`src/rtl/poly_operand_driver.sv`:
```
// Go-button load initiator for the polynomial datapath: presents A, B, C, X with timed go
// presses, waits out the datapath's compute, then captures its result register.
module poly_operand_driver #(
    parameter int unsigned WIDTH       = 8,
    parameter int unsigned SETUP_CYC   = 2,
    parameter int unsigned HOLD_CYC    = 2,
    parameter int unsigned COMPUTE_CYC = 4
) (
    input  logic             clk,
    input  logic             resetn,
    input  logic             start,
    input  logic [WIDTH-1:0] a_in,
    input  logic [WIDTH-1:0] b_in,
    input  logic [WIDTH-1:0] c_in,
    input  logic [WIDTH-1:0] x_in,
    input  logic [WIDTH-1:0] data_result,
    output logic [WIDTH-1:0] data_out,
    output logic             go,
    output logic             busy,
    output logic [WIDTH-1:0] result,
    output logic             done
);

    typedef enum logic [2:0] {
        StIdle,
        StSetup,
        StPress,
        StCompute,
        StCapture
    } state_e;

    // Phase counters count down to zero, so each load is the phase length minus one.
    localparam logic [7:0] SetupLoad   = 8'(SETUP_CYC - 1);
    localparam logic [7:0] HoldLoad    = 8'(HOLD_CYC - 1);
    localparam logic [7:0] ComputeLoad = 8'(COMPUTE_CYC - 1);

    state_e           state_q, state_d;
    logic [1:0]       idx_q, idx_d;
    logic [7:0]       cnt_q, cnt_d;
    logic [WIDTH-1:0] ops_q [4];
    logic [WIDTH-1:0] ops_d [4];
    logic [WIDTH-1:0] data_out_q, data_out_d;
    logic             go_q, go_d;
    logic             busy_q, busy_d;
    logic [WIDTH-1:0] result_q, result_d;
    logic             done_q, done_d;

    always_comb begin
        state_d    = state_q;
        idx_d      = idx_q;
        cnt_d      = cnt_q;
        ops_d      = ops_q;
        data_out_d = data_out_q;
        go_d       = go_q;
        busy_d     = busy_q;
        result_d   = result_q;
        done_d     = 1'b0;

        unique case (state_q)
            StIdle: begin
                go_d   = 1'b0;
                busy_d = 1'b0;
                if (start) begin
                    ops_d[0]   = a_in;
                    ops_d[1]   = b_in;
                    ops_d[2]   = c_in;
                    ops_d[3]   = x_in;
                    idx_d      = 2'd0;
                    data_out_d = a_in;
                    busy_d     = 1'b1;
                    cnt_d      = SetupLoad;
                    state_d    = StSetup;
                end
            end
            StSetup: begin
                if (cnt_q == 8'd0) begin
                    go_d    = 1'b1;
                    cnt_d   = HoldLoad;
                    state_d = StPress;
                end else begin
                    cnt_d = cnt_q - 8'd1;
                end
            end
            StPress: begin
                if (cnt_q == 8'd0) begin
                    go_d = 1'b0;
                    // Next operand goes out on the same edge go falls, keeping it stable
                    // for the whole following setup window.
                    if (idx_q != 2'd3) begin
                        idx_d      = idx_q + 2'd1;
                        data_out_d = ops_q[idx_q + 2'd1];
                        cnt_d      = SetupLoad;
                        state_d    = StSetup;
                    end else begin
                        cnt_d   = ComputeLoad;
                        state_d = StCompute;
                    end
                end else begin
                    cnt_d = cnt_q - 8'd1;
                end
            end
            StCompute: begin
                if (cnt_q == 8'd0) begin
                    state_d = StCapture;
                end else begin
                    cnt_d = cnt_q - 8'd1;
                end
            end
            StCapture: begin
                result_d = data_result;
                done_d   = 1'b1;
                busy_d   = 1'b0;
                state_d  = StIdle;
            end
            default: begin
                state_d = StIdle;
                go_d    = 1'b0;
                busy_d  = 1'b0;
            end
        endcase
    end

    always_ff @(posedge clk) begin
        if (!resetn) begin
            state_q    <= StIdle;
            idx_q      <= 2'd0;
            cnt_q      <= 8'd0;
            ops_q[0]   <= '0;
            ops_q[1]   <= '0;
            ops_q[2]   <= '0;
            ops_q[3]   <= '0;
            data_out_q <= '0;
            go_q       <= 1'b0;
            busy_q     <= 1'b0;
            result_q   <= '0;
            done_q     <= 1'b0;
        end else begin
            state_q    <= state_d;
            idx_q      <= idx_d;
            cnt_q      <= cnt_d;
            ops_q      <= ops_d;
            data_out_q <= data_out_d;
            go_q       <= go_d;
            busy_q     <= busy_d;
            result_q   <= result_d;
            done_q     <= done_d;
        end
    end

    assign data_out = data_out_q;
    assign go       = go_q;
    assign busy     = busy_q;
    assign result   = result_q;
    assign done     = done_q;

endmodule
```
`config.mk`:
```
export PLATFORM = ihp-sg13g2
export DESIGN_NAME = poly_operand_driver
export DESIGN_NICKNAME = d
export VERILOG_FILES = /design/src/rtl/poly_operand_driver.sv
export SDC_FILE = /design/constraint.sdc
export NUM_CORES = 1
export LEC_CHECK = 0
export BUFFER_PORTS_ARGS = -buffer_cell sg13g2_buf_4
export CORE_ASPECT_RATIO = 1.4
export CORE_UTILIZATION = 45
export CTS_CLUSTER_DIAMETER = 30
export CTS_CLUSTER_SIZE = 7
export DETAILED_ROUTE_END_ITERATION = 10
export PLACE_DENSITY = 0.67
export SYNTH_ARGS = -nofsm -noshare
export SYNTH_HDL_FRONTEND = slang
export SYNTH_SLANG_ARGS = --single-unit
```
`constraint.sdc`:
```
create_clock -name clk -period 1.4 [get_ports clk]
set_input_delay 0.07 -clock clk [delete_from_list [all_inputs] [get_ports clk]]
set_output_delay 0.07 -clock clk [all_outputs]
set_load 0.005 [all_outputs]
```
==> summary.md, run 1 <==
| Metric | Value |
|---|---|
| Largest net degree at the start of global routing | 17 |
| Max-slew violation count | 0 |
| Die Y | 170.8 um |
| Number of cell rows | 35 |
| I/O Pins | 62 |
| WL final | 10.99 mm |
| CTS root buffer | buf_4 |
| I/O Buffers | 61 |
| TritonCTS buffer count | 17 |
| Synth warn | 1 |
| WL Metal3 | 4.267 mm |
| Area contributors post-synth | dfrbpq_1, mux2_1, and2_1 |
| GRT overflow | 0 |
| Core area | 12,760 sq um |
| Clk buf depth | 2 |
| Worst R2R Setup Slack | 0.16 ns |
| Setup_tns | 0 ns |
| Seq pwr share | 55.1% |
| Number of synthesized register bits | 64 |
| Share of the synthesized area in the top cell type | 52.86% |
| Die Wd | 132.0 um |
| TritonRoute pass-1 iters | 4 |
| Max Clock Skew | 0.01022 ns |
| Pint | 4.129 mW |
| Post-synthesis sequential area ratio | 52.86% |
| CP startpoint kind | flop |
| Antenna viol nets, final | 0 |
| Clock sinks | 64 |
| CTS tree | built |
| Die area | 22,560 sq um |
| Setup Buffers After CTS | 0 |
| Post-cts resize count | 0 |
| Final Hold Viols | 0 |
| Max_cap viols | 0 |
| Part of the cycle the worst path needs | 88.53% |
| Vias/cell | 5.120 |
| H-tree depth | 4 |
| Critical path arrival | 1.46 ns |
| Max incr delay on CP | 0.22 ns |
| Ant diodes | 0 |
| Area Growth Syn to Fin | 39.89% |
| DR WL Metal4 | 119 um |
| WHS | 0.01272 ns |
| Layout cell share with drive strength beyond 1 | 17.76% |
| DR iter-0 viols | 127 |
| Comb power frac | 18.4% |
| Synthesized cell area | 5931 sq um |
| Detailed Place HPWL | 8.157 mm |
| Max VDD drop | 0.007659 V |
| Net Sw Power | 0.9709 mW |
| Worst Setup Path Type | reg -> reg |
| Worst Path Required | 1.62 ns |
| Setup violators final | 0 |
| Post-Syn Area per Cell | 19.01 sq um |
| Starting Density | 46.47% |
| Skew-Pair Late Insertion Delay | 0.34 ns |
| Hold-fix buffers, CTS | 36 |
| Tap cells | 0 |
| Area of the multi-input gates | 2515 sq um |
| First-pass GRT wire length | 17.39 mm |
| Final min period | 1.239 ns |
| Min-Delay Path Class | in -> reg |
| Cell at the slowest stage of the critical path | dfrbpq_1 |
| Vias | 2,565 |
| Metal2 WL | 6.600 mm |
| Fmax achieved | 0.8068 GHz |
| Clock power frac | 26.5% |
| Place WS | 0.1928 ns |
| Rel. slew slack | 89.81% |
| Vias in the first global route | 2,653 |
| Failing checks | max-fanout violations |
| Power Total | 5.100 mW |
| Pins over their fanout limit | 1 |
| Outcome | finished, violations left |
| Leak pwr | 340.5 nW |
| Commonest register cell after synthesis | dfrbpq_1 |
| Worst Tran Pin Value | 0.2555 ns |
| Tot GR Track Use | 7.122% |
| CP Max Fanout | 8 |
| Synth area leader | dfrbpq_1 |
| Sw frac | 19.03% |
| Post-layout util | 65.00% |
| Initial antenna violation count | 0 |
| CP Capture Type | flop |
| GPL Wtd Cong | 0.4869 |
| Cell count after synthesis | 312 |
| Netlist cell types | 34 |
| Fillcell total | 632 |
| FF+latch area | 3135 sq um |
| Final WS setup | 0.1606 ns |
| RSZ-0062 raised after global routing | no |
| CP most frequent cell | nand3_1 |
| CTS clock-pin slew for the worst setup and hold paths | 0.03 ns |
| DRC viols | 0 |
| PD cells | 614.7 nW/um^2 |
| # nets final | 546 |
| Most frequent cells in the layout | dfrbpq_1, tiehi, buf_4, dlygate4sd3_1, nand2_1 |
| CP cell instances | nor4_2 -> nand3_1 -> a22oi_1 -> buf_1 -> nand3_1 -> nor2b_1 |
| WL/cell | 21.93 um |
==> final cells by class <==
type / count / share of cell area (%)
Clock buffer: 17 / 4.723
Inverter: 6 / 0.3936
Multi-Input combinational cell: 221 / 30.31
Sequential cell: 64 / 37.79
Tie cell: 64 / 5.598
Timing Repair Buffer: 129 / 21.19
==> power groups by stage <==
stage	Sequential, mW	Combinational (mW)	Clock, mW
global placement	2.83	0.853	0
detailed placement	2.84	0.862	0
floorplan	2.80	0.667	0
finish	2.81	0.938	1.35
CTS	2.81	0.930	1.38
global route	2.83	1.03	1.47
==> state kept, by name, summed over array words and instances, names as in the netlist <==
name      count
ops_q        32
cnt_q         8
data_out      8
result        8
state_q       3
idx_q         2
busy          1
done          1
go            1
==> worst paths after layout <==
kind | start | endpoint | depth (start not counted)
max reg2reg | cnt_q[3] | data_out[2] | 6
max | cnt_q[3] | data_out[2] | 6
min | a_in[5] | data_out[5] | 4
min reg2reg | cnt_q[7] | cnt_q[7] | 2
==> metrics by stage <==
stage	area [sq um]	std cells
floorplan	6389	375
global placement	7268	445
detailed placement	7268	445
CTS	8248	498
global route	8297	501
finish	8297	501
==> cell families (layout without fill, tap and decap cells) <==
logic type             Yosys count  count (layout)  share of synthesized area (%)
AND/OR/NAND/NOR                135             135                          20.13
other                            1              64                         0.1224
multiplexers                    40              40                          14.93
buffers and inverters           26             152                          4.619
AO/OA/AOI/OAI                   46              46                          7.341
flip-flops                      64              64                          52.86
==> synth_stat cells (2+ instances only) <==
cell,instances
buf_8,2
nor2_1,10
buf_1,9
nor2b_1,9
buf_4,2
o21ai_1,16
a21oi_1,25
a22oi_1,2
mux4_1,8
nand2b_1,10
nand3_1,15
mux2_1,32
nand2_1,37
nor3_1,4
nor4_1,2
buf_2,6
or2_1,2
dfrbpq_1,64
nand3b_1,3
and2_1,35
inv_1,6
==> layer usage <==
layer / part of all wire, % / up-vias / global-route usage, %
Metal5: 0 / - / 0
Metal4: 1.1 / 0 / 0
Metal3: 39 / 24 / 9.978
Metal2: 60 / 1092 / 19.86
Metal1: - / 1449 / -
==> critical path, delay by kind of cell, from the launching register on <==
kind | cells | cell delay, ns
DFF | 1 | 0.22
and+or+nand+nor | 4 | 0.57
buffers and inverters | 1 | 0.20
AOI/OAI and AO/OA | 1 | 0.15
Note: power is estimated with default switching activity, not from simulation.
==> run 2: changes to the inputs <==
--- a/config.mk
+++ b/config.mk
@@ -5,13 +5,14 @@
 export SDC_FILE = /design/constraint.sdc
 export NUM_CORES = 1
 export LEC_CHECK = 0
-export BUFFER_PORTS_ARGS = -buffer_cell sg13g2_buf_4
+export BUFFER_PORTS_ARGS = -buffer_cell sg13g2_buf_2
 export CORE_ASPECT_RATIO = 1.4
 export CORE_UTILIZATION = 45
 export CTS_CLUSTER_DIAMETER = 30
 export CTS_CLUSTER_SIZE = 7
 export DETAILED_ROUTE_END_ITERATION = 10
-export PLACE_DENSITY = 0.67
+export GPL_TIMING_DRIVEN = 0
+export PLACE_DENSITY = 0.7
 export SYNTH_ARGS = -nofsm -noshare
 export SYNTH_HDL_FRONTEND = slang
 export SYNTH_SLANG_ARGS = --single-unit
==> constraint.sdc (replaced) <==
create_clock -name clk -period 1.1 [get_ports clk]
set_input_delay 0.055 -clock clk [delete_from_list [all_inputs] [get_ports clk]]
set_output_delay 0.055 -clock clk [all_outputs]
set_load 0.005 [all_outputs]
==> summary.md, run 2 (same netlist as run 1, synthesis figures left out) <==
| Metric | Value |
|---|---|
| Number of cell rows | 35 (unchanged) |
| Seq pwr share | 48.4% (-6.7 points) |
| Tot GR Track Use | 8.480% (+1.4 points) |
| Antenna viol nets, final | 0 (unchanged) |
| Max reg flops | 32 (unchanged) |
| Largest net degree at the start of global routing | 17 (unchanged) |
| Outcome | finished, violations left |
| Failing checks | max-fanout violations, negative setup slack |
| Setup violators final | 43 (+43) |
| Placed insts | 456 (+2.5%) |
| Critical path arrival | 1.59 ns (+0.13 ns) |
| CP startpoint kind | flop |
| RR Startpoint | cnt_q[3] |
| CP Max Fanout | 8 (unchanged) |
| Net Sw Power | 1.503 mW (+55%) |
| Final WS setup | -0.2832 ns (-0.4438 ns) |
| Final std cells w/o fill | 553 (+10%) |
| RR Endpoint | data_out[3] |
| Initial antenna violation count | 0 (unchanged) |
| Sw frac | 20.36% (+1.3 points) |
| WHS | 0.2672 ns (+0.2545 ns) |
| TritonCTS buffer count | 17 (unchanged) |
| Core area | 12,760 sq um (unchanged) |
| Hold path cells | 4 (unchanged) |
| GRT overflow | 0 (unchanged) |
| Leak pwr | 316.6 nW (-7.0%) |
| WL final | 13.46 mm (+22%) |
| Vias | 2,896 (+13%) |
| Die area | 22,560 sq um (unchanged) |
| Power Total | 7.384 mW (+45%) |
| I/O Buffers | 61 (unchanged) |
| TritonRoute pass-1 iters | 4 (unchanged) |
| I/O Pins | 62 (unchanged) |
| DRC viols | 0 (unchanged) |
| Fillcell total | 551 (-13%) |
| Max-slew violation count | 0 (unchanged) |
| Rel. slew slack | 91.67% (+1.9 points) |
| Layout cell share with drive strength beyond 1 | 24.41% (+6.6 points) |
| Max Clock Skew | 0.004335 ns (-0.005890 ns) |
| Min-Delay Path Class | in -> reg |
| Most frequent cells in the layout | buf_2, tiehi, dfrbpq_1, buf_1, dlygate4sd3_1 |
| Reg with most FFs | ops_q |
| CTS tree | built |
| CTS clock-pin slew for the worst setup and hold paths | 0.03 ns (about the same) |
| Die Wd | 132.0 um (unchanged) |
| Ant diodes | 0 (unchanged) |
| Clk buf depth | 2 (unchanged) |
| Critical path origin | cnt_q[3] |
| Skew-Pair Late Insertion Delay | 0.34 ns (about the same) |
| Finished layout cell area | 9036 sq um (+8.9%) |
| Final min period | 1.383 ns (+0.1438 ns) |
| Post-layout util | 70.79% (+5.8 points) |
| RSZ-0062 raised after global routing | yes |
| GPL Wtd Cong | 0.4886 (+0.35%) |
| Max VDD drop | 0.006235 V (-19%) |
| Clock sinks | 64 (unchanged) |
| Worst Path Required | 1.31 ns (-0.31 ns) |
| Worst Tran Pin Value | 0.2090 ns (-0.04653 ns) |
| Starting Density | 46.47% (unchanged) |
| HP Start | data_result[1] |
| CP Capture Type | flop |
| Area Growth Syn to Fin | 52.34% |
| Comb power frac | 25.1% (+6.7 points) |
| CTS root buffer | buf_4 |
| First-pass GRT wire length | 20.69 mm (+19%) |
| Final Hold Viols | 0 (unchanged) |
| Vias/cell | 5.237 (+2.3%) |
| PD cells | 817.2 nW/um^2 (+33%) |
| Tap cells | 0 (unchanged) |
| Worst hold endpoint | result[1] |
| DR iter-0 viols | 215 (+69%) |
| Commonest non-fill, non-tap cell in the layout | buf_2 |
| Vias in the first global route | 2,963 (+12%) |
| WL/cell | 24.33 um (+11%) |
| H-tree depth | 4 (unchanged) |
| Die Y | 170.8 um (unchanged) |
| Pins over their fanout limit | 1 (unchanged) |
| Pint | 5.880 mW (+42%) |
| Worst-case reg-to-reg path depth | 10 (+4) |
| Fmax achieved | 0.7229 GHz (-10%) |
| Part of the cycle the worst path needs | 125.7% (+37 points) |
| Detailed Place HPWL | 9.020 mm (+11%) |
| Worst R2R Setup Slack | -0.28 ns (-0.44 ns) |
| Worst Setup Path Type | reg -> reg |
| Max_cap viols | 0 (unchanged) |
| Post-DP Area | 7089 sq um (-2.5%) |
| Clock power frac | 26.5% (about the same) |
| # nets final | 583 (+6.8%) |
## run 2: power by group through the flow
| stage | combinational (mW) | clock [mW] | sequential (mW) |
|---|---|---|---|
| final | 1.85 | 1.96 | 3.57 |
| after CTS | 1.63 | 1.98 | 3.57 |
| after global placement | 1.11 | 0 | 3.59 |
| after detailed placement | 1.18 | 0 | 3.60 |
| after global routing | 1.98 | 2.11 | 3.60 |
| after floorplan | 0.849 | 0 | 3.56 |
## run 2: worst max-delay path, cell delays in order (launching register included)
cell      delay, ns
dfrbpq_2       0.20
nor4_2         0.17
nand3_1        0.13
buf_4          0.12
a22oi_1        0.14
buf_8          0.12
buf_16         0.07
buf_16         0.07
buf_16         0.07
o21ai_1        0.08
nor2b_1        0.08
## run 2: layout make-up
class                           instances  area, sq um  area share, %
Clock buffer                           32        500.8          5.542
Inverter                                6        32.66         0.3614
Sequential cell                        64         3146          34.82
Multi-Input combinational cell        221         2562          28.35
Timing Repair Buffer                  150         2018          22.33
Tie cell                               64        464.5          5.141
Buffer                                 16        312.1          3.454
## run 2: how the worst max path moves through the flow
| stage | to | slack, ns | cells after the start |
|---|---|---|---|
| 3_3_place_gp | data_out[6] | -0.21 | 7 |
| 6_report | data_out[3] | -0.28 | 10 |
| 3_5_place_dp | data_out[6] | -0.80 | 12 |
| 4_1_cts | data_out[6] | -0.18 | 10 |
| 2_1_floorplan | data_out[6] | -0.007 | 7 |
| 5_1_grt | data_out[3] | -0.35 | 10 |
## run 2: routing by layer
metal	track usage [%]	vias up	routed length [um]
Metal5	0	-	0
Metal4	0.3182	0	694
Metal1	-	1546	-
Metal3	11.36	82	4931
Metal2	24.03	1268	7829
## run 2: stage by stage
step	setup TNS, ns	setup slack (ns)
4_1_cts	-2.956	-0.1781
3_3_place_gp	-3.298	-0.2066
3_5_place_dp	-18.15	-0.8003
5_1_grt	-6.502	-0.3539
2_1_floorplan	-0.007011	-0.007011
6_report	-3.623	-0.2832
## run 2: timing repair
item	CTS	global route
pin swaps	10	22
resized for setup	52	28
setup buffers	18	9
hold buffers	42	0
setup endpoints to repair	58	58
hold endpoints to repair	47	0
==> run 3: changes to the inputs <==
--- a/config.mk
+++ b/config.mk
@@ -6,13 +6,16 @@
 export NUM_CORES = 1
 export LEC_CHECK = 0
 export BUFFER_PORTS_ARGS = -buffer_cell sg13g2_buf_2
+export CELL_PAD_IN_SITES_DETAIL_PLACEMENT = 1
+export CELL_PAD_IN_SITES_GLOBAL_PLACEMENT = 1
 export CORE_ASPECT_RATIO = 1.4
-export CORE_UTILIZATION = 45
+export CORE_MARGIN = 30
+export CORE_UTILIZATION = 41
 export CTS_CLUSTER_DIAMETER = 30
 export CTS_CLUSTER_SIZE = 7
 export DETAILED_ROUTE_END_ITERATION = 10
 export GPL_TIMING_DRIVEN = 0
-export PLACE_DENSITY = 0.7
+export PLACE_DENSITY_LB_ADDON = 0.1
 export SYNTH_ARGS = -nofsm -noshare
 export SYNTH_HDL_FRONTEND = slang
 export SYNTH_SLANG_ARGS = --single-unit
==> summary.md, run 3 (same netlist as run 1, synthesis figures left out) <==
| Metric | Value |
|---|---|
| Outcome | finished, violations left |
| Failing checks | max-fanout violations, negative setup slack |
| TritonRoute pass-1 iters | 4 (unchanged) |
| WL final | 15.01 mm (+12%) |
| Final min period | 1.241 ns (-0.1422 ns) |
| Worst Path Required | 1.28 ns (-0.03 ns) |
| Area of the multi-input gates | 2571 sq um (+0.35%) |
| CP startpoint kind | flop |
| DR iter-0 viols | 171 (-20%) |
| H-tree depth | 4 (unchanged) |
| TritonCTS buffer count | 17 (unchanged) |
| CTS tree | built |
| DRC viols | 0 (unchanged) |
| Number of cell rows | 37 (+5.7%) |
| Most frequent cells in the layout | buf_2, tiehi, buf_1, dfrbpq_1, nand2_1 |
| Max reg flops | 32 (unchanged) |
| Layout cell share with drive strength beyond 1 | 26.52% (+2.1 points) |
| Vias in the first global route | 2,956 (-0.24%) |
| Core area | 14,170 sq um (+11%) |
| Final WS setup | -0.1410 ns (+0.1422 ns) |
| PD cells | 969.3 nW/um^2 (+19%) |
| Detailed Place HPWL | 10.84 mm (+20%) |
| Pins over their fanout limit | 1 (unchanged) |
| Place WS | -0.8633 ns (-0.06300 ns) |
| # nets final | 558 (-4.3%) |
| Part of the cycle the worst path needs | 112.8% (-13 points) |
| Max Clock Skew | 0.005665 ns (+0.001331 ns) |
| Initial antenna violation count | 0 (unchanged) |
| GRT overflow | 0 (unchanged) |
| Die area | 32,700 sq um (+45%) |
| Die Wd | 161.7 um (+22%) |
| Starting Density | 41.87% (-4.6 points) |
| WL/cell | 28.42 um (+17%) |
| CP Max Fanout | 6 (-2) |
| Fmax achieved | 0.8058 GHz (+11%) |
| Post-layout util | 61.83% (-9.0 points) |
| CTS clock-pin slew for the worst setup and hold paths | 0.03 ns (about the same) |
| Fillcell total | 893 (+62%) |
| Vias | 2,842 (-1.9%) |
| GPL Wtd Cong | 0.5194 (+6.3%) |
| Leak pwr | 357.3 nW (+13%) |
| Clock sinks | 64 (unchanged) |
| Max VDD drop | 0.02443 V (+290%) |
| First-pass GRT wire length | 22.04 mm (+6.5%) |
| Critical path arrival | 1.42 ns (-0.17 ns) |
| Antenna viol nets, final | 0 (unchanged) |
| CTS root buffer | buf_8 |
| Tap cells | 0 (unchanged) |
| Worst Tran Pin Value | 0.2152 ns (+0.006180 ns) |
| Skew-Pair Late Insertion Delay | 0.30 ns (-0.04 ns) |
| I/O Buffers | 61 (unchanged) |
| FF+latch area | 3153 sq um (+0.23%) |
| Die Y | 202.3 um (+18%) |
| CP Capture Type | flop |
| Ant diodes | 0 (unchanged) |
| Area Growth Syn to Fin | 47.66% |
| RSZ-0062 raised after global routing | yes |
| Setup violators final | 44 (+2.3%) |
| Vias/cell | 5.383 (+2.8%) |
| Max_cap viols | 0 (unchanged) |
| Final Hold Viols | 0 (unchanged) |
| Largest net degree at the start of global routing | 17 (unchanged) |
| Max-slew violation count | 0 (unchanged) |
| I/O Pins | 62 (unchanged) |
| Reg with most FFs | ops_q |
| Tot GR Track Use | 6.257% (-2.2 points) |
| Commonest non-fill, non-tap cell in the layout | buf_2 |
| Worst Setup Path Type | reg -> reg |
| Min-Delay Path Class | in -> reg |
| Rel. slew slack | 91.42% (-0.25 points) |
| Clk buf depth | 2 (unchanged) |
[run 3: cell types whose count changed in the layout (fill, tap and decap cells not counted), moves of 2 or more]
cell           delta
dlygate4sd3_1    -34
buf_1            +12
buf_8            -12
buf_16           +11
buf_4             -5
dfrbpq_1          -4
dfrbpq_2          +4
buf_2             +3
inv_1             -2
inv_2             +2
[run 3: path summary, 6_finish.rpt]
| check | slack (ns) | startpoint | depth (start not counted) | endpoint |
|---|---|---|---|---|
| worst max-delay path | -0.14 | state_q[1] | 9 | data_out[3] |
| worst min-delay path | 0.02 | c_in[6] | 3 | ops_q[14] |
| worst max register to register | -0.14 | state_q[1] | 9 | data_out[3] |
| worst min register to register | 0.27 | cnt_q[7] | 2 | cnt_q[7] |
[run 3: final cells by class]
cell class,count,share of cell area [%]
multi-input cells,221,29.36
repair buffers,127,16.76
flip-flops and latches,64,36.01
plain buffers,14,2.362
clock buffers,32,9.799
tie cells,64,5.304
inverters,6,0.4143
[run 3: metal layers]
metal   vias up  wire, um  track usage [%]
Metal5        -        11                0
Metal4        2       315           0.2986
Metal3       38      5300            8.084
Metal2     1305      9378            17.74
Metal1     1497         -                -
[run 3: timing repair]
item / CTS / global route
setup buffers: 25 / 16
hold buffers: 8 / 0
pin swaps: 18 / 24
resized for setup: 60 / 25
hold endpoints to repair: 8 / 0
endpoints found under the setup margin: 62 / 59
[run 3: report_power, final]
part / total, mW / internal [mW] / switching, mW
clock network: 3.23 / 2.33 / 0.900
registers: 3.58 / 3.48 / 0.103
logic: 1.68 / 1.00 / 0.682
total: 8.49 / 6.80 / 1.69
[run 3: through the flow]
stage	instances	hold WS [ns]	area [sq um]	TNS (ns)	total power, mW
6_report	528	0.01961	8758	-3.465	8.489
3_3_place_gp	436	0.2283	6944	-4.634	4.717
3_5_place_dp	456	0.2379	7089	-19.79	4.795
5_1_grt	528	0.004931	8758	-6.515	8.783
2_1_floorplan	375	0.1602	6390	-0.007011	4.413
4_1_cts	516	0.006355	8577	-3.493	8.389
[run 3: critical path, cell delays in order (launching register included)]
cell	delay [ns]
dfrbpq_2	0.22
nor2b_2	0.13
buf_2	0.09
nand3_1	0.10
a22oi_1	0.14
buf_8	0.11
buf_16	0.07
buf_2	0.09
nand3_1	0.09
nor2b_1	0.09
